<file path="src/rtl/delay_var.sv">
// rtl/delay_var.sv - runtime-programmable delay line for data plus valid tag
// Circular buffer read at (wp - delay_cur); delay changes flush the tags and refill.
module delay_var #(
    parameter int WIDTH         = 1,
    parameter int MAX_DELAY     = 16,
    parameter int SEL_WIDTH     = 5,
    parameter int DEFAULT_DELAY = 1
) (
    input  logic                 clk,
    input  logic                 reset,
    input  logic                 enable,
    input  logic [SEL_WIDTH-1:0] delay_sel,
    input  logic                 in_valid,
    input  logic [WIDTH-1:0]     in,
    output logic [WIDTH-1:0]     out,
    output logic                 out_valid,
    output logic [SEL_WIDTH-1:0] delay_cur,
    output logic                 busy
);

    localparam int PW = (MAX_DELAY > 1) ? $clog2(MAX_DELAY) : 1;
    localparam logic [SEL_WIDTH-1:0] MAX_SEL = SEL_WIDTH'(MAX_DELAY);
    localparam logic [SEL_WIDTH-1:0] DEF_SEL = SEL_WIDTH'(DEFAULT_DELAY);
    localparam logic [PW-1:0]        WP_LAST = PW'(MAX_DELAY - 1);
    localparam logic [SEL_WIDTH:0]   MAX_EXT = {1'b0, MAX_SEL};

    typedef enum logic {
        FILL = 1'b0,
        RUN  = 1'b1
    } state_t;

    state_t                 state_q, state_d;
    logic [WIDTH-1:0]       data_q  [MAX_DELAY];
    logic [WIDTH-1:0]       data_d  [MAX_DELAY];
    logic [MAX_DELAY-1:0]   valid_q, valid_d;
    logic [PW-1:0]          wp_q, wp_d;
    logic [SEL_WIDTH-1:0]   fill_cnt_q, fill_cnt_d;
    logic [SEL_WIDTH-1:0]   delay_cur_q, delay_cur_d;

    logic [SEL_WIDTH-1:0]   dreq;
    logic                   change;
    logic                   fill_done;
    logic [SEL_WIDTH:0]     rd_sum;
    logic [PW-1:0]          rd_idx;

    always_comb begin
        dreq      = (delay_sel > MAX_SEL) ? MAX_SEL : delay_sel;
        change    = enable && (dreq != delay_cur_q);
        fill_done = (delay_cur_q == '0) || (fill_cnt_q == delay_cur_q - SEL_WIDTH'(1));
    end

    // State register
    always_ff @(posedge clk or posedge reset) begin
        if (reset) begin
            state_q <= FILL;
        end else begin
            state_q <= state_d;
        end
    end

    // Next-state logic: a delay change outranks fill completion
    always_comb begin
        state_d = state_q;
        if (enable) begin
            if (change) begin
                state_d = FILL;
            end else if (state_q == FILL && fill_done) begin
                state_d = RUN;
            end
        end
    end

    // Datapath next values
    always_comb begin
        data_d      = data_q;
        valid_d     = valid_q;
        wp_d        = wp_q;
        fill_cnt_d  = fill_cnt_q;
        delay_cur_d = delay_cur_q;
        if (enable) begin
            if (change) begin
                valid_d     = '0;
                fill_cnt_d  = '0;
                delay_cur_d = dreq;
            end else if (state_q == FILL) begin
                fill_cnt_d = fill_cnt_q + SEL_WIDTH'(1);
            end
            data_d[wp_q]  = in;
            valid_d[wp_q] = in_valid && !change;
            wp_d          = (wp_q == WP_LAST) ? '0 : wp_q + PW'(1);
        end
    end

    always_ff @(posedge clk or posedge reset) begin
        if (reset) begin
            for (int i = 0; i < MAX_DELAY; i++) begin
                data_q[i] <= '0;
            end
            valid_q     <= '0;
            wp_q        <= '0;
            fill_cnt_q  <= '0;
            delay_cur_q <= DEF_SEL;
        end else begin
            data_q      <= data_d;
            valid_q     <= valid_d;
            wp_q        <= wp_d;
            fill_cnt_q  <= fill_cnt_d;
            delay_cur_q <= delay_cur_d;
        end
    end

    // Read slot (wp - D) mod MAX_DELAY, kept non-negative by adding MAX_DELAY first
    always_comb begin
        rd_sum = {1'b0, SEL_WIDTH'(wp_q)} + MAX_EXT - {1'b0, delay_cur_q};
        if (rd_sum >= MAX_EXT) begin
            rd_sum = rd_sum - MAX_EXT;
        end
        rd_idx = rd_sum[PW-1:0];
    end

    // Output logic
    always_comb begin
        busy      = (state_q == FILL);
        delay_cur = delay_cur_q;
        if (delay_cur_q == '0) begin
            out       = in;
            out_valid = in_valid;
        end else begin
            out       = data_q[rd_idx];
            out_valid = valid_q[rd_idx] && (state_q == RUN);
        end
    end

endmodule

</file>
<file path="config.mk">
export PLATFORM = ihp-sg13g2
export DESIGN_NAME = delay_var
export DESIGN_NICKNAME = d
export VERILOG_FILES = /design/src/rtl/delay_var.sv
export SDC_FILE = /design/constraint.sdc
export NUM_CORES = 1
export LEC_CHECK = 0
export CORE_ASPECT_RATIO = 0.8
export CORE_MARGIN = 20
export CORE_UTILIZATION = 30
export CTS_CLUSTER_SIZE = 4
export DETAILED_ROUTE_END_ITERATION = 7
export DONT_BUFFER_PORTS = 1
export PLACE_DENSITY_LB_ADDON = 0.15
export SYNTH_ARGS = -nofsm -noshare
export SYNTH_HDL_FRONTEND = slang
export SYNTH_SLANG_ARGS = --single-unit
export TNS_END_PERCENT = 10
</file>
<file path="constraint.sdc">
create_clock -name clk -period 1.56 [get_ports clk]
set_clock_uncertainty 0.2 [all_clocks]
set_input_delay 0.312 -clock clk [delete_from_list [all_inputs] [get_ports clk]]
set_output_delay 0.312 -clock clk [all_outputs]
set_load 0.02 [all_outputs]
</file>
* Yosys cells after proc, flatten, opt, wreduce, memory -nomap -nowiden
Index checks and enable logic that the tools add are counted.
** Storage, ports and cells
- Register bits :: 47
- Latch bits :: 0
- Memory bits (writable) :: 0
- Bits in read-only memories :: 0
- Output and inout port bits :: 8
- Logic and storage cells :: 77
- Memories :: 0
** Operators by class
- $add $sub $neg :: 6
- $mul :: 0
- Divide/modulo/power cells :: 0
- Magnitude comparators :: 8
- Equal/unequal tests :: 4
- Shifts and indexed selects :: 0
- Muxes and demuxes :: 22
- Bitwise operators :: 3
- Reduce and logical (&&, ||, !) cells :: 13
** Operators by type and width (number)
- 16-bit bitwise mux :: 2
- 16-bit two-way mux :: 2
- 5-bit two-way mux :: 3
- 5-bit >= comparator, second input constant :: 2
- 4-bit by 5-bit less-than comparator with 1-bit output, second input constant :: 2
- 4-bit inverter with 5-bit output :: 2
- 1-bit two-way mux :: 9
- 1-bit binary-select mux with 4-bit select :: 2
- 1-bit demux with 4-bit select :: 2
- 4-bit two-way mux :: 2
- 4-bit by 5-bit adder with 6-bit output, second input constant :: 1
- 6-bit by 5-bit >= comparator with 1-bit output, second input constant :: 1
- 1-bit logical AND :: 6
- 2-bit AND reduction :: 3
- 6-bit by 5-bit subtractor with 6-bit output :: 1
- 5-bit by 1-bit adder with 5-bit output, second input constant :: 1
- 5-bit == test :: 1
- 5-bit > comparator, second input constant :: 1
- 5-bit zero test :: 1
- 5-bit by 1-bit less-than comparator with 1-bit output, second input constant :: 1
- 5-bit inequality test :: 1
- 5-bit by 1-bit subtractor with 5-bit output, second input constant :: 1
- 4-bit by 1-bit adder with 4-bit output, second input constant :: 1
- 4-bit == test, second input constant :: 1
- 7 further kinds :: 7

* Logic depth before layout (Yosys ltp)
Gate-level depths: netlist of the first run.
- Depth in word-level cells :: 9
- Mapped depth :: 8
- Gate-level depth less buffers :: 6

* Worst setup path after synthesis of the first run
No wires, ideal clock.
- Kind :: register -> output
- Start :: reg delay_cur_q[1], in the netlist delay_cur[1]
- End :: out out
- Arrival time :: 1.387 ns
- Required time :: 1.048 ns
- Setup slack :: -0.339 ns
- Stages on the path, launching flop included :: 7
- Path buffers :: 0
- Path through :: dfrbpq_1 > xnor2_1 > xnor2_1 > mux4_1 > mux2_1 > nand3b_1 > nand4_1
** On the way
- Longest elaborated chain between the ends :: 8
- Elaborated cells on any way between the ends :: 10
- Those cells by class :: add/sub: 2; order compare: 1; mux: 5; bitwise: 1; reduce/logical: 1
** RTL lines
- start, declared :: RTL line 38 : logic [SEL_WIDTH-1:0] delay_cur_q, delay_cur_d;
- start signal, assigned :: RTL line 108 : delay_cur_q <= delay_cur_d;
- 6-bit by 5-bit subtractor with 6-bit output :: RTL line 114 : rd_sum = {1'b0, SEL_WIDTH'(wp_q)} + MAX_EXT - {1'b0, delay_cur_q};
- 6-bit by 5-bit >= comparator with 1-bit output / 4-bit by 1-bit subtractor with 4-bit output (equally long branches) :: RTL line 115, 116
- 4-bit two-way mux :: RTL line 115 : if (rd_sum >= MAX_EXT) begin
- 4-bit inverter with 5-bit output (not written as such) :: RTL line 129 : out = data_q[rd_idx];
- 1-bit binary-select mux with 4-bit select :: RTL line 129
- 1-bit two-way mux (not written as such) (2 in series) :: RTL line 129
- 1-bit two-way mux (*) :: RTL line 125 : if (delay_cur_q == '0) begin
- end, declared :: RTL line 15 : output logic [WIDTH-1:0] out,
Every way passes the cells marked *; elsewhere a longest branch is shown, timed or not. The select of a mux whose other input is x is not followed.

* Worst setup path in the final report of the first run
- Start :: reg delay_cur_q[1], in the netlist delay_cur[1]
- End :: out out_valid
** On the way
- Longest elaborated chain between the ends :: 7
- Elaborated cells on any way between the ends :: 9
- Those cells by class :: add/sub: 2; order compare: 1; mux: 4; reduce/logical: 2
** RTL lines
- 6-bit by 5-bit subtractor with 6-bit output :: RTL line 114
- 6-bit by 5-bit >= comparator with 1-bit output / 4-bit by 1-bit subtractor with 4-bit output (equally long branches) :: RTL line 115, 116
- 4-bit two-way mux :: RTL line 115
- 1-bit binary-select mux with 4-bit select :: RTL line 130 : out_valid = valid_q[rd_idx] && (state_q == RUN);
- 1-bit two-way mux (not written as such) :: RTL line 130
- 1-bit logical AND :: RTL line 130
- 1-bit two-way mux (*) :: RTL line 125
- end, declared :: RTL line 16 : output logic out_valid,
Marks and branches as above.

==> results of run 1 <==
-- worst max-delay path, delay by kind of cell, from the launching register on --
kind,cells,cell delay (ns)
and+or+nand+nor,2,0.16
buffers and inverters,3,0.31
DFF,1,0.20
muxes,2,0.35
xor gates and xnor gates,1,0.15
-- state kept, by name, summed over array words and instances, names as in the netlist --
| register | count |
|---|---|
| data_q | 16 |
| valid_q | 16 |
| delay_cur | 5 |
| fill_cnt_q | 5 |
| wp_q | 4 |
| state_q | 1 |
-- per-stage QoR --
step,total power [W],cells
after floorplan,0.00331,278
after global placement,0.00390,339
after detailed placement,0.00390,339
after CTS,0.00477,358
after global routing,0.00502,359
final,0.00480,359
-- kinds of logic (layout without fill, tap and decap cells) --
| kind of cell | count (synthesis) | in the layout |
|---|---|---|
| buffers and inverters | 23 | 104 |
| muxes | 54 | 54 |
| DFF | 47 | 47 |
| xor gates and xnor gates | 19 | 19 |
| and+or+nand+nor | 115 | 115 |
| AOI/OAI and AO/OA | 20 | 20 |
-- power by group through the flow --
stage	Combinational (W)	Sequential [W]	Clock [W]
CTS	0.00171	0.00223	0.000823
global route	0.00190	0.00226	0.000865
global placement	0.00165	0.00225	0
floorplan	0.00114	0.00217	0
finish	0.00176	0.00223	0.000805
detailed placement	0.00166	0.00224	0
-- final cells by class --
type	instances	area share, %
Multi-Input combinational cell	208	43.1
Sequential cell	47	37.3
Timing Repair Buffer	81	14.7
Clock buffer	15	4.13
Inverter	7	0.733
Clock inverter	1	0.0880
-- Yosys cell counts (2+ instances only) --
master	instances
a21o_1	2
buf_8	2
mux2_1	46
inv_1	7
nand2_1	14
nand2b_1	7
buf_2	2
and2_1	24
dfrbpq_1	47
o21ai_1	12
nor4_1	4
and3_1	2
nand3_1	14
nor2_1	18
nor3_1	9
xnor2_1	11
a21oi_1	4
nand4_1	5
xor2_1	8
or3_1	2
nand3b_1	5
nor2b_1	10
mux4_1	8
buf_1	12
-- layer usage --
metal,part of all wire [%],GRT usage [%]
Metal4,0.62,0
Metal2,50,11.1
Metal3,50,9.21
Metal5,0,0
-- what timing repair did --
action,CTS,global route
endpoints found under the setup margin,27,34
hold endpoints to repair,0,1
resized for setup,14,18
hold buffers,0,1
pin swaps,4,6
setup buffers,3,1
-- final timing paths --
kind                               from            end  slack (ns)  cells past startpoint
hold reg to reg               data_q[7]      data_q[7]        0.12                      1
setup / recovery           delay_cur[1]      out_valid       -0.32                      8
min in group asynchronous         reset  fill_cnt_q[0]        0.27                      1
max in group asynchronous         reset   delay_cur[3]        0.61                      2
hold / removal                   enable        wp_q[0]       0.007                      1
setup reg to reg           delay_cur[1]     valid_q[6]        0.06                     10
==> out/summary.txt, run 1 <==
outcome = complete, but fails checks
failing checks = negative setup slack
RSZ-0062 raised after global routing = yes
Mapped Cells = 278
Core Region = 16500 sq um
# rows = 30
Ant. Diodes = 0
worst skew pair latency = 0.18 ns
commonest non-fill, non-tap cell in the layout = buf_1
wire per inst = 29.2 um
drt total wl = 10.5 mm
TNS Setup = -0.630 ns
Critical Path Start Type = register
num ports = 18
clk slew on worst S/H paths = 0.03 ns
fin nets = 364
placed instance area = 5710 sq um
CTS Buf Count = 9
dpl ws = -0.239 ns
clock share of power = 16.8%
Clock Tree Buf Depth = 2
Metal4 routed WL = 65 um
vias in the first global route = 2430
H-tree Lvls = 3
final hold vios = 0
Worst Hold Class = in2reg
switching power total = 0.00122 W
initial DRC count = 70
commonest non-fill, non-tap cells in the layout = 51 x buf_1, 46 x mux2_1, 45 x dfrbpq_1
Comb power frac = 36.7%
IO Port Bufs = 0
#FFs+latches synth = 47
remaining antenna violation count after routing = 0
register area share after synthesis = 44.8%
Final Cell Area = 6190 sq um
final worst path period share = 120%
net count after synthesis = 288
num tapcells = 0
share of the synthesized area in the top cell type = 44.8%
actual slew at the worst max-slew pin = 0.234 ns
area of the multi-input gates = 2670 sq um
VDD IR max = 16.6 mV
post-route minimum period = 1.88 ns
Final WS setup = -0.315 ns
Synth Flop Type = dfrbpq_1
worst path cell trace = buf_8 -> xor2_1 -> buf_8 -> mux4_1 -> mux2_1 -> nand4_1 -> nand3_1 -> buf_4
Metal2 WL = 5.21 mm
first-pass iteration count of the detailed router = 4
GRT Util Overall = 5.04%
CP most frequent cell = buf_8
clock sink total = 47
first-pass GRT wire length = 16.2 mm
Hold WS = 0.00685 ns
Synth area leader = dfrbpq_1
GPL Wtd Cong = 0.458
DR vias/cell = 6.12
Syn. warnings = 1
Syn Std Cell Area = 5140 sq um
Metal3 WL = 5.20 mm
largest family of logic cells by synthesized area = multiplexers
pwr/cell area = 775 nW/um^2
CP Class = reg2out
CP endpoint kind = primary output
Reg area = 2310 sq um
share of cells above drive strength 1 = 14.5%
Pins Over Slew Limit = 0
worst stage delay on the critical path = 0.22 ns
max-cap check violation count = 0
crit-path max FO = 8
Mean Syn Cell Area = 18.5 sq um
multiplexer share of the synthesized area = 22.2%
fmax = 0.533 GHz
Layout area overhead = 20.4%
Simple-Gate Fraction of Synth Area = 20.1%
Die Ht = 157 um
static leakage = 683 nW
Setup violations, final = 2
hpwl dp = 8.00 mm
initial antenna violation count = 0
Slew HR = 90.7%
switching part of the total power = 25.4%
CP max stage cell = mux4_1
Via Count = 2198
Initial Util = 31.1%
Arr. time, crit path = 1.36 ns
Synth cell types = 27
CTS tree = built
GRT Residual Overflow = 0
Chip Width = 186 um
compound-gate portion of the synthesized area = 3.81%
final core occ = 37.4%
Fillers = 1050
cell-internal power = 0.00357 W
DRC Markers = 0
required time worst endpoint = 1.05 ns
max-fanout violation count = 0
top area cells in the synthesized netlist = dfrbpq_1 45%, mux2_1 16%, mux4_1 5.9%
Seq pwr share = 46.6%
post-synthesis xor/xnor area fraction = 5.37%
Root Driver = buf_8
largest net degree at the start of global routing = 18
DIE AREA = 29300 sq um
Note: power is estimated with default switching activity, not from simulation.
==> run 2, diff against run 1 <==
- GPL_TIMING_DRIVEN: unset -> 0
==> run 2 against run 1 <==
First-iteration DRC count grew 19%. Sequential cell count is the same. The run still ends with negative setup slack unresolved. Register-to-register slack lost 0.14 ns.
==> out/summary.txt, run 2 (same netlist as run 1, synthesis figures left out) <==
outcome = complete, but fails checks (unchanged)
failing checks = negative setup slack (unchanged)
Clock Tree Buf Depth = 2 (unchanged)
commonest non-fill, non-tap cells in the layout = 46 x mux2_1, 45 x dfrbpq_1, 33 x buf_1 (was 51 x buf_1, 46 x mux2_1, 45 x dfrbpq_1)
fmax = 0.483 GHz (was 0.533 GHz)
max-cap check violation count = 0 (unchanged)
initial antenna violation count = 0 (unchanged)
drt total wl = 10.4 mm (was 10.5 mm)
# rows = 30 (unchanged)
CTS Buf Count = 9 (unchanged)
largest net degree at the start of global routing = 10 (was 18)
Placed Cells = 299 (was 339)
RSZ-0062 raised after global routing = yes (unchanged)
Layout area overhead = 18.0% (was 20.4%)
GPL Wtd Cong = 0.458 (about the same)
R2R Path End = delay_cur[4] (was valid_q[6])
vias in the first global route = 2284 (was 2430)
Core Region = 16500 sq um (unchanged)
DIE AREA = 29300 sq um (unchanged)
largest registers = data_q (16), valid_q (16) (unchanged)
FF-to-FF setup slack = -0.08 ns (was 0.06 ns)
initial DRC count = 83 (was 70)
IO Port Bufs = 0 (unchanged)
num ports = 18 (unchanged)
Final WS setup = -0.511 ns (was -0.315 ns)
Metal3 WL = 5.19 mm (was 5.20 mm)
Hold Path Depth = 2 (was 1)
CP endpoint kind = primary output (unchanged)
Via Count = 2183 (was 2198)
max-fanout violation count = 0 (unchanged)
Initial Util = 31.1% (unchanged)
Pins Over Slew Limit = 0 (unchanged)
worst hold path endpoint = delay_cur[3] (was wp_q[0])
Metal2 WL = 5.08 mm (was 5.21 mm)
post-route minimum period = 2.07 ns (was 1.88 ns)
Ant. Diodes = 0 (unchanged)
H-tree Lvls = 3 (unchanged)
Worst Reg-to-Reg Cells = 12 (was 10)
clk slew on worst S/H paths = 0.03 ns (about the same)
clock sink total = 47 (unchanged)
DR vias/cell = 6.54 (was 6.12)
TNS Setup = -2.10 ns (was -0.630 ns)
Metal4 routed WL = 164 um (was 65 um)
fin nets = 345 (was 364)
placed instance area = 5290 sq um (was 5710 sq um)
final hold vios = 0 (unchanged)
Die Ht = 157 um (unchanged)
commonest non-fill, non-tap cell in the layout = mux2_1 (was buf_1)
HP Start = delay_sel[3] (was enable)
Setup violations, final = 21 (was 2)
Arr. time, crit path = 1.56 ns (was 1.36 ns)
actual slew at the worst max-slew pin = 0.359 ns (was 0.234 ns)
VDD IR max = 6.31 mV (was 16.6 mV)
Root Driver = buf_8 (unchanged)
Slew HR = 85.7% (was 90.7%)
required time worst endpoint = 1.05 ns (about the same)
crit-path max FO = 4 (was 8)
Post-CTS Hold Buffers = 0 (unchanged)
RR Startpoint = delay_cur[1] (unchanged)
share of cells above drive strength 1 = 16.5% (was 14.5%)
Critical Path Start Type = register (unchanged)
DRC Markers = 0 (unchanged)
remaining antenna violation count after routing = 0 (unchanged)
first-pass iteration count of the detailed router = 4 (unchanged)
worst setup path start = delay_cur[1] (unchanged)
pwr/cell area = 772 nW/um^2 (was 775 nW/um^2)
worst skew pair latency = 0.18 ns (about the same)
static leakage = 691 nW (was 683 nW)
final core occ = 36.6% (was 37.4%)
Final Non-Filler Cells = 334 (was 359)
first-pass GRT wire length = 15.8 mm (was 16.2 mm)
hpwl dp = 7.67 mm (was 8.00 mm)
CTS tree = built (unchanged)
final worst path period share = 133% (was 120%)
Chip Width = 186 um (unchanged)
CP Class = reg2out (unchanged)
wire per inst = 31.3 um (was 29.2 um)
Worst Hold Class = in2reg (unchanged)
GRT Util Overall = 4.98% (was 5.04%)
Final Cell Area = 6060 sq um (was 6190 sq um)
GRT Residual Overflow = 0 (unchanged)
num tapcells = 0 (unchanged)
run 2: changes by cell type in the layout (fill, tap and decap cells not counted), moves of 3 or more:
cell,delta
buf_1,-18
buf_8,-8
buf_16,+4
nor2_1,-4
nor2_2,+4
nor3_1,-4
nor3_2,+4
buf_4,-3
run 2: worst max-delay path by stage:
stage | endpoint | slack [ns] | cells after the start
floorplan | out | -0.29 | 6
global placement | out | -0.74 | 6
detailed placement | out | -0.71 | 6
CTS | out | -0.53 | 7
global route | out | -0.62 | 7
finish | out | -0.51 | 7
run 2: cell type report:
type / count / area [sq um]
inverter: 7 / 38.1
timing repair buffer: 46 / 553
clock inverter: 1 / 5.44
multi-input combinational: 208 / 2740
sequential: 47 / 2310
buffer: 16 / 210
fill: 1045 / 10500
clock buffer: 9 / 212
run 2: where the power goes:
group	switching, W	internal, W
Combinational	0.000788	0.000954
Sequential	0.000140	0.00206
Clock	0.000311	0.000426
Total	0.00124	0.00344
run 2: worst max-delay path, cell delays in order, from the launching register on:
cell	delay, ns
dfrbpq_2	0.24
xnor2_1	0.13
xnor2_1	0.13
buf_4	0.15
mux4_1	0.25
mux2_1	0.15
nand3b_1	0.05
nand4_1	0.28
run 2: timing repair:
item / 4_1_cts / 5_1_grt
pin swaps: 9 / 8
endpoints found under the setup margin: 34 / 35
resized for setup: 35 / 16
setup buffers: 15 / 10
run 2: per-layer routing:
layer	share of wire (%)	vias to the layer above	GRT usage [%]
Metal1	-	1129	-
Metal4	1.6	0	0.0782
Metal2	49	1023	11.2
Metal3	50	31	8.86
Metal5	0	-	0
run 2: through the flow:
stage	power, W	hold slack (ns)	setup slack, ns
after floorplan	0.00331	0.0985	-0.288
after global placement	0.00362	0.110	-0.741
after detailed placement	0.00365	0.112	-0.713
after CTS	0.00458	0.0340	-0.530
after global routing	0.00489	0.0359	-0.622
final	0.00468	0.0466	-0.511
==> run 3, diff against run 2 <==
- ABC_AREA: unset -> 1
- CORE_MARGIN: 20 -> 25
==> run 3 against run 2 <==
The flow still finishes with violations (negative setup slack). Largest power group unchanged. Worst setup slack better by 0.25 ns. Synthesized cell count is 40% higher. Non-clock buffer count is 20 lower. Combinational power is 2% higher. Clock-buffer cell count stayed put.
==> out/summary.txt, run 3 <==
outcome = complete, but fails checks (unchanged)
failing checks = negative setup slack (unchanged)
hpwl dp = 8.80 mm (was 7.67 mm)
worst skew pair latency = 0.18 ns (about the same)
Simple-Gate Fraction of Synth Area = 34.3% (was 20.1%)
Chip Width = 197 um (was 186 um)
multiplexer share of the synthesized area = 0% (was 22.2%)
first-pass GRT wire length = 17.9 mm (was 15.8 mm)
Clock Tree Buf Depth = 2 (unchanged)
Hold WS = 0.0362 ns (was 0.0466 ns)
initial antenna violation count = 0 (unchanged)
initial DRC count = 132 (was 83)
synth cell count leaders = 112 x nand2_1, 60 x nor2_1, 47 x dfrbpq_1, 36 x inv_1, 30 x nand3_1 (was 47 x dfrbpq_1, 46 x mux2_1, 24 x and2_1, 18 x nor2_1)
final core occ = 35.6% (was 36.6%)
VDD IR max = 13.7 mV (was 6.31 mV)
H-tree Lvls = 3 (unchanged)
post-synthesis xor/xnor area fraction = 4.22% (was 5.37%)
final hold vios = 0 (unchanged)
max-fanout violation count = 0 (unchanged)
Mean Syn Cell Area = 13.3 sq um (was 18.5 sq um)
register area share after synthesis = 44.7% (was 44.8%)
CTS Buf Count = 9 (unchanged)
most frequent cell after synthesis = nand2_1 (was dfrbpq_1)
Layout area overhead = 14.1% (was 18.0%)
final worst path period share = 117% (was 133%)
Mapped Cells = 388 (was 278)
pwr/cell area = 801 nW/um^2 (was 772 nW/um^2)
first-pass iteration count of the detailed router = 4 (unchanged)
GRT Util Overall = 4.89% (was 4.98%)
Via Count = 2598 (was 2183)
clock sink total = 47 (unchanged)
compound-gate portion of the synthesized area = 9.04% (was 3.81%)
clk slew on worst S/H paths = 0.03 ns (about the same)
Slew HR = 85.0% (was 85.7%)
Initial Util = 31.2% (was 31.1%)
Syn. warnings = 1 (unchanged)
commonest non-fill, non-tap cells in the layout = 96 x nand2_1, 56 x nor2_1, 43 x dfrbpq_1 (was 46 x mux2_1, 45 x dfrbpq_1, 33 x buf_1)
share of cells above drive strength 1 = 15.8% (was 16.5%)
largest net degree at the start of global routing = 9 (was 10)
fin nets = 442 (was 345)
RSZ-0062 raised after global routing = yes (unchanged)
Die Ht = 167 um (was 157 um)
vias in the first global route = 2719 (was 2284)
wire per inst = 27.0 um (was 31.3 um)
crit-path max FO = 6 (was 4)
IO Port Bufs = 0 (unchanged)
CP endpoint kind = primary output (unchanged)
DR vias/cell = 6.03 (was 6.54)
Arr. time, crit path = 1.31 ns (was 1.56 ns)
commonest non-fill, non-tap cell in the layout = nand2_1 (was mux2_1)
Total Power = 0.00472 W (was 0.00468 W)
remaining antenna violation count after routing = 0 (unchanged)
actual slew at the worst max-slew pin = 0.375 ns (was 0.359 ns)
net count after synthesis = 398 (was 288)
Worst Hold Class = in2reg (unchanged)
CTS tree = built (unchanged)
max-cap check violation count = 0 (unchanged)
Root Driver = buf_8 (unchanged)
Core Region = 16500 sq um (unchanged)
#FFs+latches synth = 47 (unchanged)
Pins Over Slew Limit = 0 (unchanged)
Critical Path Start Type = register (unchanged)
fmax = 0.548 GHz (was 0.483 GHz)
static leakage = 691 nW (about the same)
Syn Std Cell Area = 5160 sq um (was 5140 sq um)
Post-CTS Hold Buffers = 0 (unchanged)
largest registers = data_q (16), valid_q (16) (unchanged)
top area cells in the synthesized netlist = dfrbpq_1 45%, nand2_1 16%, nor2_1 8.4% (was dfrbpq_1 45%, mux2_1 16%, mux4_1 5.9%)
num tapcells = 0 (unchanged)
required time worst endpoint = 1.05 ns (about the same)
Fillers = 1103 (was 1045)
Synth area leader = dfrbpq_1 (unchanged)
drt total wl = 11.6 mm (was 10.4 mm)
Final WS setup = -0.265 ns (was -0.511 ns)
Synth Flop Type = dfrbpq_1 (unchanged)
Synth cell types = 25 (was 27)
GPL Wtd Cong = 0.457 (was 0.458)
largest family of logic cells by synthesized area = simple AND/OR/NAND/NOR gates (was multiplexers)
num ports = 18 (unchanged)
CP Class = reg2out (unchanged)
post-route minimum period = 1.82 ns (was 2.07 ns)
DRC Markers = 0 (unchanged)
share of the synthesized area in the top cell type = 44.7% (was 44.8%)
DIE AREA = 32900 sq um (was 29300 sq um)
Setup violations, final = 2 (was 21)
# rows = 30 (unchanged)
GRT Residual Overflow = 0 (unchanged)
Ant. Diodes = 0 (unchanged)
[run 3: cells by family (layout without fill, tap and decap cells)]
logic type,count (synthesis),count (layout)
buffers and inverters,50,93
AOI/OAI and AO/OA,50,50
DFF,47,47
xor gates and xnor gates,15,15
and+or+nand+nor,226,226
[run 3: power breakdown]
| group | switching (W) | total (W) | internal, W |
|---|---|---|---|
| clock | 0.000318 | 0.000745 | 0.000426 |
| sequential | 0.000140 | 0.00219 | 0.00205 |
| combinational | 0.00101 | 0.00178 | 0.000768 |
[run 3: routing by layer]
layer	share of wire [%]	wire [um]	global-route usage (%)
Metal2	47	5510	10.2
Metal3	50	5810	9.38
Metal4	2.1	239	0.0401
Metal5	0.52	60	0
[run 3: timing repair]
action                     in CTS  in global routing
pin swaps                      13                 14
setup buffers                  14                  2
setup endpoints to repair      20                 18
resized for setup              36                 17
[run 3: path summary, 6_finish.rpt]
| path | start | endpoint | slack [ns] | cells after the start |
|---|---|---|---|---|
| setup / recovery | wp_q[0] | out_valid | -0.26 | 11 |
| hold / removal | in | data_q[7] | 0.04 | 2 |
| setup reg to reg | delay_cur[1] | valid_q[1] | 0.05 | 10 |
| hold reg to reg | data_q[15] | data_q[15] | 0.09 | 2 |
| max in group asynchronous | reset | fill_cnt_q[2] | 0.40 | 4 |
| min in group asynchronous | reset | data_q[1] | 0.43 | 3 |
[run 3: stage by stage]
stage	worst slack, ns	instances	cell area [sq um]	TNS [ns]
2_1_floorplan	0.00737	388	5160	0
3_3_place_gp	-0.404	388	5160	-18.99
3_5_place_dp	-0.354	405	5280	-4.26
4_1_cts	-0.263	429	5780	-0.523
5_1_grt	-0.396	431	5880	-1.40
6_report	-0.265	431	5880	-0.527
[run 3: critical path, cell delays in order, from the launching register on]
cell and delay [ns]:
dfrbpq_1 0.19, buf_8 0.08, buf_2 0.09, nor2_2 0.05
o21ai_1 0.16, buf_1 0.12, nand2_1 0.06, nand3_1 0.05
nand2_1 0.07, nand3_1 0.08, nand3_1 0.10, nand2_2 0.08
[run 3: area by class of cell]
type | instances | area (sq um) | share of cell area (%)
sequential | 47 | 2310 | 39.3
clock buffer | 9 | 212 | 3.61
buffer | 9 | 165 | 2.81
timing repair buffer | 33 | 397 | 6.75
clock inverter | 1 | 5.44 | 0.0925
multi-input combinational | 291 | 2530 | 43.0
inverter | 41 | 261 | 4.44
